File: src/rtl/uart_tx_fifo.sv
// rtl/uart_tx_fifo.sv - byte FIFO feeding a UART transmitter with busy-flag handshake
module uart_tx_fifo #(
  parameter int DEPTH = 16,
  parameter int AW    = 4
) (
  input  logic          clk,
  input  logic          rst,
  input  logic          wr_en,
  input  logic [7:0]    wr_data,
  input  logic          clr_ovf,
  input  logic          tx_bussy,
  output logic          tx_enable,
  output logic [7:0]    tx_byte,
  output logic          full,
  output logic          empty,
  output logic [AW:0]   count,
  output logic          overflow,
  output logic          sent
);

  typedef enum logic [1:0] {IDLE, START, WAIT_DONE} state_t;

  localparam logic [AW:0] DEPTH_C = (AW+1)'(DEPTH);

  state_t        state_q, state_d;
  logic [7:0]    mem_q [DEPTH];
  logic [AW-1:0] rd_ptr_q, rd_ptr_d;
  logic [AW-1:0] wr_ptr_q, wr_ptr_d;
  logic [AW:0]   count_q, count_d;
  logic          ovf_q, ovf_d;
  logic          tx_en_q, tx_en_d;
  logic          sent_q, sent_d;
  logic [7:0]    tx_byte_q, tx_byte_d;
  logic          push, pop;

  assign full      = (count_q == DEPTH_C);
  assign empty     = (count_q == '0);
  assign count     = count_q;
  assign overflow  = ovf_q;
  assign tx_enable = tx_en_q;
  assign tx_byte   = tx_byte_q;
  assign sent      = sent_q;

  // Full is judged on the pre-edge count, so a pop in the same cycle never rescues a push.
  assign push = wr_en & ~full;

  always_comb begin
    state_d   = state_q;
    pop       = 1'b0;
    tx_en_d   = 1'b0;
    sent_d    = 1'b0;
    tx_byte_d = tx_byte_q;
    rd_ptr_d  = rd_ptr_q;
    case (state_q)
      IDLE: begin
        if (!empty && !tx_bussy) begin
          pop       = 1'b1;
          tx_byte_d = mem_q[rd_ptr_q];
          rd_ptr_d  = rd_ptr_q + 1'b1;
          tx_en_d   = 1'b1;
          state_d   = START;
        end
      end
      START: begin
        // Enable is held until busy is seen, since the transmitter samples it only on a baud tick.
        if (tx_bussy) state_d = WAIT_DONE;
        else          tx_en_d = 1'b1;
      end
      WAIT_DONE: begin
        if (!tx_bussy) begin
          sent_d  = 1'b1;
          state_d = IDLE;
        end
      end
      default: state_d = IDLE;
    endcase
  end

  always_comb begin
    wr_ptr_d = push ? wr_ptr_q + 1'b1 : wr_ptr_q;
    case ({push, pop})
      2'b10:   count_d = count_q + 1'b1;
      2'b01:   count_d = count_q - 1'b1;
      default: count_d = count_q;
    endcase
    if (wr_en && full) ovf_d = 1'b1;
    else if (clr_ovf)  ovf_d = 1'b0;
    else               ovf_d = ovf_q;
  end

  always_ff @(posedge clk or posedge rst) begin
    if (rst) begin
      state_q   <= IDLE;
      rd_ptr_q  <= '0;
      wr_ptr_q  <= '0;
      count_q   <= '0;
      ovf_q     <= 1'b0;
      tx_en_q   <= 1'b0;
      sent_q    <= 1'b0;
      tx_byte_q <= 8'h00;
    end else begin
      state_q   <= state_d;
      rd_ptr_q  <= rd_ptr_d;
      wr_ptr_q  <= wr_ptr_d;
      count_q   <= count_d;
      ovf_q     <= ovf_d;
      tx_en_q   <= tx_en_d;
      sent_q    <= sent_d;
      tx_byte_q <= tx_byte_d;
    end
  end

  always_ff @(posedge clk) begin
    if (push) mem_q[wr_ptr_q] <= wr_data;
  end

endmodule

File: config.mk
export PLATFORM = asap7
export DESIGN_NAME = uart_tx_fifo
export DESIGN_NICKNAME = d
export VERILOG_FILES = /design/src/rtl/uart_tx_fifo.sv
export SDC_FILE = /design/constraint.sdc
export NUM_CORES = 1
export LEC_CHECK = 0
export ABC_AREA = 1
export BUFFER_PORTS_ARGS = -buffer_cell BUFx4_ASAP7_75t_R
export CAP_MARGIN = 20
export CORE_UTILIZATION = 54
export CORNER = TC
export DETAILED_ROUTE_END_ITERATION = 10
export PLACE_DENSITY_LB_ADDON = 0.2
export SETUP_SLACK_MARGIN = 30.0
export SYNTH_ARGS = -nofsm -noshare
export SYNTH_HDL_FRONTEND = slang
export SYNTH_SLANG_ARGS = --single-unit
File: constraint.sdc
# times in ps, capacitances in fF
create_clock -name clk -period 950 [get_ports clk]
set_input_delay 142.5 -clock clk [delete_from_list [all_inputs] [get_ports clk]]
set_output_delay 142.5 -clock clk [all_outputs]
set_load 1 [all_outputs]
File: asap7_excerpts/config.mk
# Excerpt of asap7/config.mk
# A value set with ?= is a default, which the design's own settings replace.
export DONT_USE_CELLS          = *x1p*_ASAP7* *xp*_ASAP7*
export DONT_USE_CELLS          += SDF* ICG*
export PLACE_DENSITY ?= 0.60
export MIN_ROUTING_LAYER       ?= M2
export MIN_CLK_ROUTING_LAYER   ?= M4
export MAX_ROUTING_LAYER       ?= M7
File: asap7_excerpts/tech.lef
# Excerpt of asap7/lef/asap7_tech_1x_201209.lef
LAYER M1
  TYPE ROUTING ;
  DIRECTION VERTICAL ;
  PITCH 0.036 ;
  WIDTH 0.018 ;
END M1
LAYER M2
  TYPE ROUTING ;
  DIRECTION HORIZONTAL ;
  WIDTH 0.018 ;
  PITCH 0.045 0.036 ;
END M2
LAYER M3
  TYPE ROUTING ;
  DIRECTION VERTICAL ;
  PITCH 0.036 ;
  WIDTH 0.018 ;
END M3
LAYER M4
  TYPE ROUTING ;
  DIRECTION HORIZONTAL ;
  PITCH 0.048 ;
  WIDTH 0.024 ;
END M4
LAYER M5
  TYPE ROUTING ;
  DIRECTION VERTICAL ;
  PITCH 0.048 ;
  WIDTH 0.024 ;
END M5
LAYER M6
  TYPE ROUTING ;
  DIRECTION HORIZONTAL ;
  PITCH 0.064 ;
  WIDTH 0.032 ;
END M6
LAYER M7
  TYPE ROUTING ;
  DIRECTION VERTICAL ;
  PITCH 0.064 ;
  WIDTH 0.032 ;
  TYPE ROUTING ;
  DIRECTION VERTICAL ;
END M7
# Excerpt of asap7/lef/asap7sc7p5t_28_R_1x_220121a.lef
SITE asap7sc7p5t
  CLASS CORE ;
  SIZE 0.054 BY 0.270 ;
END asap7sc7p5t
File: asap7_excerpts/setRC.tcl
# Excerpt of asap7/setRC.tcl
# Resistance in kohm and capacitance in fF, per um of wire. Final timing uses extracted values instead.
set_layer_rc -layer M2 -resistance 4.62311E-02 -capacitance 1.84542E-01
set_layer_rc -layer M3 -resistance 3.63251E-02 -capacitance 1.53955E-01
set_layer_rc -layer M4 -resistance 2.03083E-02 -capacitance 1.89434E-01
set_layer_rc -layer M5 -resistance 1.93005E-02 -capacitance 1.71593E-01
set_layer_rc -layer M6 -resistance 1.18619E-02 -capacitance 1.76146E-01
set_layer_rc -layer M7 -resistance 1.25311E-02 -capacitance 1.47030E-01
set_wire_rc -signal -resistance 3.23151E-02 -capacitance 1.73323E-01
set_wire_rc -clock -resistance 5.13971E-02 -capacitance 1.44549E-01
File: asap7_excerpts/cells.lib
/* Excerpt of the cell library that the flow read, with its values unchanged. It holds, for a
   selection of cell families, the type with the most instances after synthesis (run 1). It also
   covers part of the worst setup path after synthesis (run 1). Some of that path's arcs have their
   delay table, with only the index points near the path's slews and loads. Where several tables fit
   an arc's edges, the slowest sets its delay; tables that set no delay on this path are left out.
   All files have the units and conditions of the first. Other cells, attributes and tables are
   omitted. */
/* asap7/lib/NLDM/asap7sc7p5t_AO_RVT_TT_nldm_211120.lib.gz */
library (asap7sc7p5t_AO_RVT_TT_nldm_211120) {
  delay_model : table_lookup;
  capacitive_load_unit (1,ff);
  leakage_power_unit : "1pW";
  time_unit : "1ps";
  voltage_unit : "1V";
  nom_temperature : 25;
  nom_voltage : 0.7;
  operating_conditions (PVT_0P7V_25C) {
    process : 1;
    temperature : 25;
    voltage : 0.7;
  }
  lu_table_template (delay_template_7x7_x1) {
    variable_1 : input_net_transition;
    variable_2 : total_output_net_capacitance;
  }
  cell (AOI21x1_ASAP7_75t_R) {
    area : 0.11664;
    pin (Y) {
      direction : output;
      function : "(!A1 * !B) + (!A2 * !B)";
      timing () {
        related_pin : "B";
        timing_sense : negative_unate;
        timing_type : combinational;
        when : "(A1 * !A2)";
        cell_rise (delay_template_7x7_x1) {
          index_1 ("10, 20, 40");
          index_2 ("0.72, 1.44, 2.88");
          values ( \
            "11.7541, 14.7002, 20.4118", \
            "14.8806, 17.9231, 23.5692", \
            "19.17, 23.2923, 30.0869" \
          );
        }
      }
    }
    pin (A1) {
      direction : input;
      capacitance : 1.11252;
    }
    pin (A2) {
      direction : input;
      capacitance : 0.963289;
    }
    pin (B) {
      direction : input;
      capacitance : 1.13437;
    }
  }
}
/* asap7/lib/NLDM/asap7sc7p5t_INVBUF_RVT_TT_nldm_220122.lib.gz */
library (asap7sc7p5t_INVBUF_RVT_TT_nldm_211120) {
  lu_table_template (delay_template_7x7_x1) {
    variable_1 : input_net_transition;
    variable_2 : total_output_net_capacitance;
  }
  cell (INVx1_ASAP7_75t_R) {
    area : 0.04374;
    leakage_power () {
      value : 51.1588;
    }
    pin (Y) {
      direction : output;
      function : "!A";
      timing () {
        related_pin : "A";
        timing_sense : negative_unate;
        timing_type : combinational;
        cell_fall (delay_template_7x7_x1) {
          index_1 ("5, 10, 20, 40, 80");
          index_2 ("0.72, 1.44, 2.88, 5.76");
          values ( \
            "6.00518, 8.39622, 13.0781, 22.4237", \
            "7.71302, 10.1596, 14.8368, 24.1492", \
            "10.1061, 13.3743, 18.4017, 27.697", \
            "13.269, 17.8226, 24.5832, 35.049", \
            "17.3575, 23.7179, 33.1966, 47.1425" \
          );
        }
      }
    }
    pin (A) {
      direction : input;
      capacitance : 0.619928;
    }
  }
}
/* asap7/lib/NLDM/asap7sc7p5t_OA_RVT_TT_nldm_211120.lib.gz */
library (asap7sc7p5t_OA_RVT_TT_nldm_211120) {
  cell (OAI21x1_ASAP7_75t_R) {
    area : 0.11664;
    leakage_power () {
      value : 140.085;
    }
    pin (Y) {
      direction : output;
      function : "(!A1 * !A2) + (!B)";
    }
    pin (A1) {
      direction : input;
      capacitance : 1.1124;
    }
    pin (A2) {
      direction : input;
      capacitance : 0.952497;
    }
    pin (B) {
      direction : input;
      capacitance : 1.25069;
    }
  }
}
/* asap7/lib/NLDM/asap7sc7p5t_SEQ_RVT_TT_nldm_220123.lib */
library (asap7sc7p5t_SEQ_RVT_TT_nldm_220123) {
  cell (DFFHQNx1_ASAP7_75t_R) {
    area : 0.2916;
    leakage_power () {
      value : 229.737;
    }
    pin (QN) {
      direction : output;
      function : "IQN";
    }
    pin (CLK) {
      direction : input;
      capacitance : 0.474736;
    }
    pin (D) {
      direction : input;
      capacitance : 0.558822;
    }
    ff (IQN,IQNN) {
      clocked_on : "CLK";
      next_state : "!D";
    }
  }
}
/* asap7/lib/NLDM/asap7sc7p5t_SIMPLE_RVT_TT_nldm_211120.lib.gz */
library (asap7sc7p5t_SIMPLE_RVT_TT_nldm_211120) {
  lu_table_template (delay_template_7x7_x1) {
    variable_1 : input_net_transition;
    variable_2 : total_output_net_capacitance;
  }
  cell (FAx1_ASAP7_75t_R) {
    area : 0.20412;
    pin (CON) {
      direction : output;
      function : "(!A * !B) + (!A * !CI) + (!B * !CI)";
      timing () {
        related_pin : "CI";
        timing_sense : negative_unate;
        timing_type : combinational;
        when : "(!A * B)";
        cell_rise (delay_template_7x7_x1) {
          index_1 ("20, 40");
          index_2 ("1.44, 2.88, 5.76");
          values ( \
            "28.9828, 40.3977, 63.193", \
            "35.5839, 47.0042, 69.6555" \
          );
        }
      }
    }
    pin (SN) {
      direction : output;
      function : "(A * B * !CI) + (A * !B * CI) + (!A * B * CI) + (!A * !B * !CI)";
    }
    pin (A) {
      direction : input;
      capacitance : 1.82696;
    }
    pin (B) {
      direction : input;
      capacitance : 1.99671;
    }
    pin (CI) {
      direction : input;
      capacitance : 1.49446;
    }
  }
  cell (NAND2x1_ASAP7_75t_R) {
    area : 0.08748;
    pin (Y) {
      direction : output;
      function : "(!A) + (!B)";
      timing () {
        related_pin : "A";
        timing_sense : negative_unate;
        timing_type : combinational;
        cell_rise (delay_template_7x7_x1) {
          index_1 ("40, 80");
          index_2 ("1.44, 2.88");
          values ( \
            "25.3203, 32.1452", \
            "34.8475, 43.9521" \
          );
        }
      }
    }
    pin (A) {
      direction : input;
      capacitance : 0.990183;
    }
    pin (B) {
      direction : input;
      capacitance : 0.990331;
    }
  }
  cell (NOR2x1_ASAP7_75t_R) {
    area : 0.08748;
    pin (Y) {
      direction : output;
      function : "(!A * !B)";
      timing () {
        related_pin : "B";
        timing_sense : negative_unate;
        timing_type : combinational;
        cell_rise (delay_template_7x7_x1) {
          index_1 ("20, 40");
          index_2 ("0.72, 1.44, 2.88");
          values ( \
            "12.2779, 15.8252, 21.623", \
            "15.6756, 20.4139, 27.8606" \
          );
        }
      }
    }
    pin (A) {
      direction : input;
      capacitance : 1.00136;
    }
    pin (B) {
      direction : input;
      capacitance : 1.01718;
    }
  }
}
Cells and area after synthesis (run 1), for the excerpt's cell types
{ "synth_cells_by_type": {"columns": ["lib_cell", "n", "area_um2"], "rows": [
  ["INVx1", 153, 6.692],
  ["OAI21x1", 146, 17.029],
  ["DFFHQNx1", 128, 37.325],
  ["NOR2x1", 80, 6.998],
  ["AOI21x1", 74, 8.631],
  ["NAND2x1", 68, 5.949],
  ["FAx1", 2, 0.408],
  ["other types (23)", 255, 34.861],
  ["total", 906, 117.894]
]} }

Slew, load and delay along the worst setup path after synthesis (run 1)
OpenSTA, ideal clock, no wires.
{ "synth_launch": {"path_type": "input to register", "port_arrival_ps": 142.5} }
{ "synth_arcs": {"columns": ["lib_cell", "pins", "edges", "input_slew_ps", "load_cap_fF", "arc_delay_ps", "t_out_ps"], "rows": [
  ["INVx1", "A to Y", "rise to fall", 0.0, 2.93, 11.5, 154.0],
  ["NAND3x1", "A to Y", "fall to rise", 21.0, 1.75, 19.6, 173.6],
  ["AOI21x1", "B to Y", "rise to fall", 33.5, 8.63, 36.5, 210.1],
  ["NAND2x1", "A to Y", "fall to rise", 63.6, 2.75, 38.4, 248.5],
  ["INVx1", "A to Y", "rise to fall", 42.8, 3.49, 27.5, 275.9],
  ["FAx1", "CI to CON", "fall to rise", 32.1, 1.80, 35.8, 311.7],
  ["INVx1", "A to Y", "rise to fall", 53.7, 2.50, 25.5, 337.2],
  ["FAx1", "CI to CON", "fall to rise", 28.7, 1.75, 34.3, 371.5],
  ["INVx1", "A to Y", "rise to fall", 52.4, 2.38, 24.6, 396.2],
  ["AOI21x1", "B to Y", "fall to rise", 27.7, 1.85, 21.7, 417.8],
  ["NOR3x1", "B to Y", "rise to fall", 30.6, 1.01, 19.4, 437.2],
  ["NOR2x1", "B to Y", "fall to rise", 27.9, 0.56, 12.7, 450.0]
]} }
{ "synth_capture": {"t_arrival_ps": 450.0, "t_required_ps": 926.2, "path_slack_ps": 476.2} }

==> flow_summary.toml, run 1 <==
[status]
outcome = "completed"

[grt]
grt_start_max_net_pins = 52
number_of_global_route_vias_before_repair = 6565
global_route_usage_over_all_layers = 0.09812
global_route.overflow_total = 0
grt_first_pass_wirelength_mm = 3.457

[detailed_routing]
m3WireLength_mm = 1.135
routed_m4_length_um = 133
routed-via-count = 7352
wirelength_m2_um = 901
avgViaCountPerCell = 6.956
drtAntennaViolNets = 0
detailedRoute.firstIterationViolations = 127
wl_mm = 2.199
drt_first_pass_iters = 3
top_signal_layer_used = "M5"
drc = 0
wl_per_cell_um = 2.080

[clock_network]
htree_levels = 4
cts.clk_slew.worst_paths_ps = 18
cts.root.buffer_cell = "BUFx4"
tritoncts_num_sinks = 154
tritoncts = "built"
cts-hold-fix-buffers = 0
post-cts-setup-buffers = 0
clkLatencyLatePin_ps = 86
tritoncts.num_buffers = 17
cts_max_path_buffers = 2
postCtsResizedCells = 0

[timing]
relSlewSlack = 0.2631
finClkSkew_ps = 7.313
setup_repair_after_global_routing_missed_its_margin = "false"
setup_violations = 0
hold_viol = 0
finalCriticalPeriod_ps = 533.8
maxClockFrequency_mhz = 1873
fin_tns_setup_ps = 0
tightest_slew_ps = 235.8
final.period_utilization = 0.5619
finalMaxSlewViolations = 0

[worst_setup_path]
critical_path.startpoint_type = "register"
worst_setup_path_end_kind = "register"
ordered_list_of_cells_on_the_worst_path = "BUFx3 -> INVx1 -> NOR2x1 -> BUFx3 -> NAND2x1 -> AND2x2 -> AOI21x1 -> AOI21x1 -> AOI21x1"
worst_ep_arrival_time_ps = 598
critical_path_class = "reg -> reg"
worst_path_dominant_cell_family = "buffers and inverters"
critical_path_peak_fanout = 51
crit_slowest_cell = "INVx1"
cpPeakStageDelay_ps = 143
cp_data_required_time_ps = 1014
crit_top_cell = "AOI21x1"
worst_path_buf_inv = 3

[layout]
finish.net_count = 951
post_layout_nonfiller_instances = 1057
area_delta_synth_final_pct = 8.978
layout.cells.most_common = "INVx1"
final_layout_size_suffix_gt1_frac = 0.1465
n_antenna_cell = 0
most-common-layout-cells = "INVx1 (153), OAI21x1 (146), DFFHQNx1 (128)"

[logic_synthesis]
yosys_warnings = 1
cells_taking_the_most_area_after_synthesis = "DFFHQNx1 (32%), OAI21x1 (14%), DFFASRHQNx1 (8.4%), AOI21x1 (7.3%), NOR2x1 (5.9%)"
ys_seq_area_frac = 0.4002
synth-seq-cells = 154
synth_area_leader_cell = "DFFHQNx1"
synth.avg_cell_area_sq_um = 0.1301
synth.lib_cells_used.distinct = 30
syn_area_sq_um = 117.9
post_syn_instances = 906
synth_largest_type_area_fraction = 0.3166

[power_and_ir_drop]
power-per-cell-area_mw_per_mm2 = 9240
power.ir.vdd_worst_v = 0.002993
power_leakage_nw = 96.66
total_power_mw = 1.187

[place]
final_replace_weighted_congestion = 0.5643
dp_hpwl_mm = 1.539
numPlacedInstances = 1025
port_buffers = 30

[floorplan]
floorplan.die_area_sq_um = 281.4
placementRows = 54
ioPinCount = 31
design.core.area_sq_um = 214.9
die_width_um = 16.78
floorplan.initialDensity = 0.5485
die-height_um = 16.78

[run]
cap_violations = 0

[min_path]
hp-class = "reg -> reg"
stage by stage:
step | setup slack [ps] | utilization | hold slack, ps | area [sq um]
floorplan | 476.2 | - | 59.15 | 119.0
global placement | 390.9 | 0.5628 | 60.06 | 121.0
detailed placement | 410.3 | 0.5635 | 60.76 | 121.1
CTS | 429.6 | 0.5977 | 60.63 | 128.5
global route | 405.4 | 0.5977 | 63.69 | 128.5
finish | 416.2 | 0.5977 | 60.28 | 128.5
logic make-up (layout without fill, tap and decap cells):
family                     count (synthesis)  count (layout)  synth area share
AOI/OAI and AO/OA                        336             336            0.3155
buffers and inverters                    209             227            0.1000
and+or+nand+nor                          195             195            0.1682
DFF                                      154             154            0.4002
xor gates and xnor gates                   9               9           0.01224
adders and majority gates                  2               2          0.003463
other                                      1              26         0.0003710
registers in the layout, indices dropped and copies added, names as in the netlist:
name,flops
count,5
wr_ptr_q,4
state_q,2
tx_byte,8
overflow,1
mem_q,128
sent,1
rd_ptr_q,4
tx_enable,1
final timing paths:
| kind | startpoint | endpoint | slack, ps | depth (start not counted) |
|---|---|---|---|---|
| setup / recovery | rd_ptr_q[0] | tx_byte[3] | 416 | 9 |
| hold / removal | mem_q[11][7] | mem_q[11][7] | 60 | 3 |
| setup reg to reg | rd_ptr_q[0] | tx_byte[3] | 416 | 9 |
| hold reg to reg | mem_q[11][7] | mem_q[11][7] | 60 | 3 |
| min in group asynchronous | rst | overflow | 119 | 2 |
| max in group asynchronous | rst | tx_byte[2] | 780 | 2 |
final cells by class:
type | instances | area (sq um)
multi-input combinational | 542 | 58.87
clock inverter | 10 | 1.808
sequential | 154 | 47.18
fill | 1110 | 86.46
tie | 26 | 1.137
inverter | 157 | 6.955
tap | 108 | 3.149
clock buffer | 22 | 5.555
timing repair buffer | 38 | 3.820
worst reg2reg max path: stages, from the launching register on:
cell and delay [ps]:
DFFASRHQNx1 55, BUFx3 76, INVx1 173, NOR2x1 53, BUFx3 64, NAND2x1 22, AND2x2 25, AOI21x1 13
AOI21x1 17, AOI21x1 16
where the power goes:
group | internal, mW | total, mW | switching (mW)
Combinational | 0.201 | 0.550 | 0.349
Clock | 0.133 | 0.222 | 0.0888
Sequential | 0.365 | 0.415 | 0.0503
synthesized netlist by cell type:
master,number
DFFHQNx1,128
BUFx2,36
NOR2x1,80
NAND2x2,6
OA21x2,21
AO21x1,75
AO21x2,2
FAx1,2
BUFx3,4
DFFASRHQNx1,26
BUFx6f,11
NOR3x1,2
AND2x2,18
AND3x1,1
XOR2x2,9
INVx3,2
NAND3x2,8
AOI22x1,16
NAND2x1,68
NAND3x1,8
OAI21x1,146
AOI211x1,1
BUFx12f,1
AO32x1,1
AOI21x1,74
INVx2,2
OR3x1,3
TIEHIx1,1
NOR2x2,1
INVx1,153
per-layer routing:
metal / GRT usage / vias up
M1: - / 2919
M2: 0.2326 / 4111
M3: 0.2060 / 294
M4: 0.02183 / 28
M5: 0.01541 / 0
M6: 0 / 0
M7: 0 / -
No activity file was read; power rests on OpenSTA's default activity.
==> run 2: changes to the inputs <==
Clock period 950 ps to 528 ps, I/O delays scaled along.
==> flow_summary.toml, run 2 (synthesis gave the netlist of run 1 again) <==
[status]
outcome = "completed"

[timing]
setup_violations = 0
final.period_utilization = 0.8276
setup_repair_after_global_routing_missed_its_margin = "false"
finClkSkew_ps = 6.404
finalMaxSlewViolations = 0
hold_slack_ps = 18.84
finalCriticalPeriod_ps = 437.0
relSlewSlack = 0.2826
fin_tns_setup_ps = 0
hold_viol = 0
tightest_slew_ps = 229.6
maxClockFrequency_mhz = 2288

[layout]
top_register = "mem_q"
seqCellArea_sq_um = 47.18
finish.net_count = 955
final_layout_size_suffix_gt1_frac = 0.1492
most-common-layout-cells = "INVx1 (153), OAI21x1 (146), DFFHQNx1 (128)"
layout.cells.most_common = "INVx1"
area_delta_synth_final_pct = 8.039
multi_input_comb_area_sq_um = 58.87
max_reg_flops = 128
final.fill_count = 1156
n_antenna_cell = 0

[detailed_routing]
drtAntennaViolNets = 0
avgViaCountPerCell = 7.066
wl_per_cell_um = 2.079
detailedRoute.firstIterationViolations = 136
drt_first_pass_iters = 4
routed-via-count = 7490
wl_mm = 2.204
drc = 0

[floorplan]
floorplan.initialDensity = 0.5485
design.core.area_sq_um = 214.9
die-height_um = 16.78
die_width_um = 16.78
ioPinCount = 31
floorplan.die_area_sq_um = 281.4
placementRows = 54

[worst_setup_path]
worst-r2r-cell-count = 12
critical_path_peak_fanout = 5
cpPeakStageDelay_ps = 87
crit_top_cell = "INVx1"
cp_data_required_time_ps = 598
timing.reg2reg.setup_slack_ps = 91
reg2reg_to = "count[3]"
timing.rr.start = "count[3]"
ordered_list_of_cells_on_the_worst_path = "AND2x2 -> NAND2x1 -> OAI21x1 -> NAND2x1 -> INVx1 -> FAx1 -> INVx1 -> FAx1 -> INVx1 -> AOI21x1 -> NOR3x1 -> NOR2x1"
worst_ep_arrival_time_ps = 506
worst_setup_path_end_kind = "register"
crit_slowest_cell = "DFFASRHQNx1"
critical_path.startpoint_type = "register"
critical_path_class = "reg -> reg"

[min_path]
min-delay-start = "tx_bussy"
hp-class = "in -> reg"
worst_hold_path_cell_count = 2
whs_endpoint = "state_q[1]"

[grt]
global_route.overflow_total = 0
grt_first_pass_wirelength_mm = 3.457
number_of_global_route_vias_before_repair = 6499
grt_start_max_net_pins = 37
global_route_usage_over_all_layers = 0.09786

[run]
cap_violations = 0

[place]
dp_hpwl_mm = 1.505
final_replace_weighted_congestion = 0.5565
port_buffers = 30

[clock_network]
clkLatencyLatePin_ps = 85
cts-hold-fix-buffers = 0
postCtsResizedCells = 0
cts_max_path_buffers = 2
post-cts-setup-buffers = 0
htree_levels = 4
tritoncts.num_buffers = 17
cts.clk_slew.worst_paths_ps = 18
cts.root.buffer_cell = "BUFx4"
tritoncts = "built"
tritoncts_num_sinks = 154

[power_and_ir_drop]
power.ir.vdd_worst_v = 0.004647
power-per-cell-area_mw_per_mm2 = 16380
power_leakage_nw = 95.40
-- run 2: cell types whose count changed in the layout (fill, tap and decap cells not counted), sizes merged --
cell     delta
BUF         +3
CKINVDC     -2
INV         +2
-- run 2: area by class of cell --
cell class,count,area share
Multi-Input combinational cell,542,0.4622
Clock inverter,10,0.008700
Timing Repair Buffer,42,0.03274
Inverter,157,0.05460
Clock buffer,21,0.03766
Tie cell,26,0.008929
Tap cell,108,0.02473
Sequential cell,154,0.3704
-- run 2: through the flow --
stage | cell area [sq um] | std cells | power (mW) | utilization | setup slack, ps
2_1_floorplan | 119.0 | 931 | 1.636 | - | 114.0
3_3_place_gp | 121.5 | 1029 | 1.746 | 0.5651 | 106.7
3_5_place_dp | 121.5 | 1029 | 1.753 | 0.5651 | 90.00
4_1_cts | 127.4 | 1060 | 2.093 | 0.5926 | 91.54
5_1_grt | 127.4 | 1060 | 2.161 | 0.5926 | 70.24
6_report | 127.4 | 1060 | 2.086 | 0.5926 | 91.03
-- run 2: routing by layer --
layer / wire [um] / vias to the layer above / global-route usage
M5: 26 / 0 / 0.01570
M4: 157 / 30 / 0.02225
M6: 0 / 0 / 0
M3: 1109 / 316 / 0.1989
M1: - / 2925 / -
M7: 0 / - / 0
M2: 911 / 4219 / 0.2392
-- run 2: power by group --
group          internal, mW  switching [mW]  total [mW]
combinational         0.367           0.624       0.991
sequential            0.657          0.0906       0.747
clock                 0.202           0.145       0.347
total                  1.23           0.860        2.09
-- run 2: worst max path at each step --
stage              from       end  slack (ps)  depth (start not counted)
2_1_floorplan  count[2]  count[3]         114                         13
3_3_place_gp   count[3]  count[3]         107                         12
3_5_place_dp   count[3]  count[3]          90                         12
4_1_cts        count[2]  count[3]          92                         12
5_1_grt        count[2]  count[3]          70                         12
6_report       count[3]  count[3]          91                         12
-- run 2: critical path, delay by kind of cell, from the launching register on --
family | cells | cell delay [ps]
AOI/OAI and AO/OA | 2 | 48
DFF | 1 | 87
adders and majority gates | 2 | 75
buffers and inverters | 3 | 83
and+or+nand+nor | 5 | 125
==> run 3: changes to the inputs <==
Settings changed: ABC_AREA 1 to 0.
Clock period 528 ps to 454 ps, I/O delays scaled along.
==> flow_summary.toml, run 3 <==
[status]
outcome = "completed"

[timing]
finalMaxSlewViolations = 0
setup_repair_after_global_routing_missed_its_margin = "false"
finClkSkew_ps = 8.710
setup_violations = 0
final.period_utilization = 0.9025
hold_viol = 0
post-route-worst-setup-slack_ps = 44.28
fin_tns_setup_ps = 0
finalCriticalPeriod_ps = 409.7
tightest_slew_ps = 236.0
relSlewSlack = 0.2625
maxClockFrequency_mhz = 2441

[worst_setup_path]
worst_path_dominant_cell_family = "simple AND/OR/NAND/NOR gates"
timing.reg2reg.setup_slack_ps = 44
cp_data_required_time_ps = 522
crit_slowest_cell = "DFFASRHQNx1"
worst-r2r-cell-count = 12
worst_path_buf_inv = 3
worst_setup_path_end_kind = "register"
critical_path_class = "reg -> reg"
worst_ep_arrival_time_ps = 478
timing.rr.start = "count[3]"
cpPeakStageDelay_ps = 75
critical_path_peak_fanout = 5
critical_path.startpoint_type = "register"
ordered_list_of_cells_on_the_worst_path = "AND4x2 -> NAND2x2 -> INVx4 -> OR4x2 -> NOR2x1 -> FAx1 -> INVx1 -> FAx1 -> INVx1 -> AND3x1 -> AO21x1 -> XNOR2x2"
reg2reg_to = "count[3]"

[floorplan]
design.core.area_sq_um = 191.1
floorplan.initialDensity = 0.5479
floorplan.die_area_sq_um = 253.6
die-height_um = 15.92
die_width_um = 15.92
ioPinCount = 31
placementRows = 51

[logic_synthesis]
post_syn_instances = 774
fraction_of_synthesis_flops_using_an_asynchronous_set_or_reset_pin = 0.1688
synth.lib_cells_used.distinct = 36
ys.flop_type = "DFFHQNx1"
synth.avg_cell_area_sq_um = 0.1353
yosys_warnings = 1
synth_most_common_cell = "AO21x1"
syn_area_sq_um = 104.7
synth_area_leader_cell = "DFFHQNx1"
synth_largest_type_area_fraction = 0.3565
synth_common_cells = "AO21x1 (179), NOR2x1 (134), DFFHQNx1 (128), AND2x2 (56), INVx1 (50)"
synth-seq-cells = 154
ys_seq_area_frac = 0.4506
cells_taking_the_most_area_after_synthesis = "DFFHQNx1 (36%), AO21x1 (15%), NOR2x1 (11%), DFFASRHQNx1 (9.4%), AND2x2 (4.7%)"

[power_and_ir_drop]
power.share.combinational = 0.401
cellInternalPower_mw = 1.612
power_leakage_nw = 85.86
switching_power_mw = 0.7553
clockPowerShare = 0.195
power-per-cell-area_mw_per_mm2 = 20770
pwr-share-seq = 0.403
swShare = 0.3191
power.ir.vdd_worst_v = 0.005557

[clock_network]
cts.root.buffer_cell = "BUFx4"
post-cts-setup-buffers = 0
tritoncts_num_sinks = 154
clkLatencyLatePin_ps = 87
tritoncts.num_buffers = 17
cts_max_path_buffers = 2
cts-hold-fix-buffers = 0
cts.clk_slew.worst_paths_ps = 17
tritoncts = "built"
postCtsResizedCells = 0
htree_levels = 4

[min_path]
worst_hold_path_cell_count = 2
min-delay-start = "tx_bussy"
hp-class = "in -> reg"
whs_endpoint = "state_q[1]"

[grt]
grt_start_max_net_pins = 64
grt_first_pass_wirelength_mm = 3.125
global_route.overflow_total = 0
global_route_usage_over_all_layers = 0.09825
number_of_global_route_vias_before_repair = 6276

[detailed_routing]
wl_mm = 1.977
drc = 0
wl_per_cell_um = 2.177
drtAntennaViolNets = 0
routed-via-count = 6758
routed_m4_length_um = 190
top_signal_layer_used = "M5"
detailedRoute.firstIterationViolations = 171
wirelength_m2_um = 783
drt_first_pass_iters = 4
m3WireLength_um = 958
avgViaCountPerCell = 7.443

[place]
port_buffers = 30
dpl_worst_slack_ps = 49.22
dp_hpwl_mm = 1.315
final_replace_weighted_congestion = 0.5933

[layout]
area_delta_synth_final_pct = 8.857
n_antenna_cell = 0
layout.cells.most_common = "AO21x1"
top_register = "mem_q"
final_layout_size_suffix_gt1_frac = 0.2233
most-common-layout-cells = "AO21x1 (179), NOR2x1 (134), DFFHQNx1 (128)"
finish.net_count = 808
max_reg_flops = 128

[run]
cap_violations = 0
## run 3: cell type report
type / count / area [sq um]
Sequential cell: 154 / 47.18
Clock inverter: 4 / 0.2916
Timing Repair Buffer: 37 / 3.732
Clock buffer: 28 / 6.488
Tie cell: 26 / 1.137
Multi-Input combinational cell: 505 / 49.82
Tap cell: 102 / 2.974
Fill cell: 950 / 77.13
Inverter: 52 / 2.347
## run 3: worst max path at each step
stage	startpoint	slack, ps	endpoint	cells past startpoint
final	count[3]	44	count[3]	12
after CTS	count[3]	49	count[3]	12
after global placement	count[3]	60	count[3]	12
after floorplan	count[3]	63	count[3]	12
after detailed placement	count[3]	49	count[3]	12
after global routing	count[3]	32	count[3]	10
## run 3: stage by stage
step	cell area (sq um)	hold WS [ps]	utilization	total power, mW	instances
after floorplan	105.8	66.80	-	1.809	799
after global placement	107.2	68.78	0.5609	1.896	876
after detailed placement	107.2	68.52	0.5609	1.910	876
after CTS	114.0	11.43	0.5964	2.368	908
after global routing	114.0	6.836	0.5964	2.439	908
final	114.0	12.57	0.5964	2.367	908
## run 3: layer usage
metal / up-vias / track usage
M3: 378 / 0.1965
M7: - / 0
M6: 0 / 0
M2: 3734 / 0.2352
M5: 0 / 0.02474
M4: 44 / 0.02288
M1: 2602 / -
## run 3: worst register-to-register path, delay by kind of cell (launching register included)
kind	cells	stage delay, ps
flops	1	75
compound gates	1	18
xor+xnor	1	24
buf+inv	3	49
simple gates	5	164
fa+ha+maj	2	64
## run 3: logic make-up after synthesis
logic type,synth area share
XOR/XNOR,0.01713
flip-flops,0.4506
AO/OA/AOI/OAI,0.2275
other,0.0004178
adder cells (fa/ha/maj),0.003899
buffers and inverters,0.07311
AND/OR/NAND/NOR,0.2273
## run 3: power groups by stage
stage / combinational [mW] / clock, mW / sequential, mW
floorplan: 0.882 / 0 / 0.926
global placement: 0.932 / 0 / 0.964
detailed placement: 0.942 / 0 / 0.968
CTS: 0.947 / 0.466 / 0.955
global route: 0.993 / 0.478 / 0.968
finish: 0.950 / 0.462 / 0.955
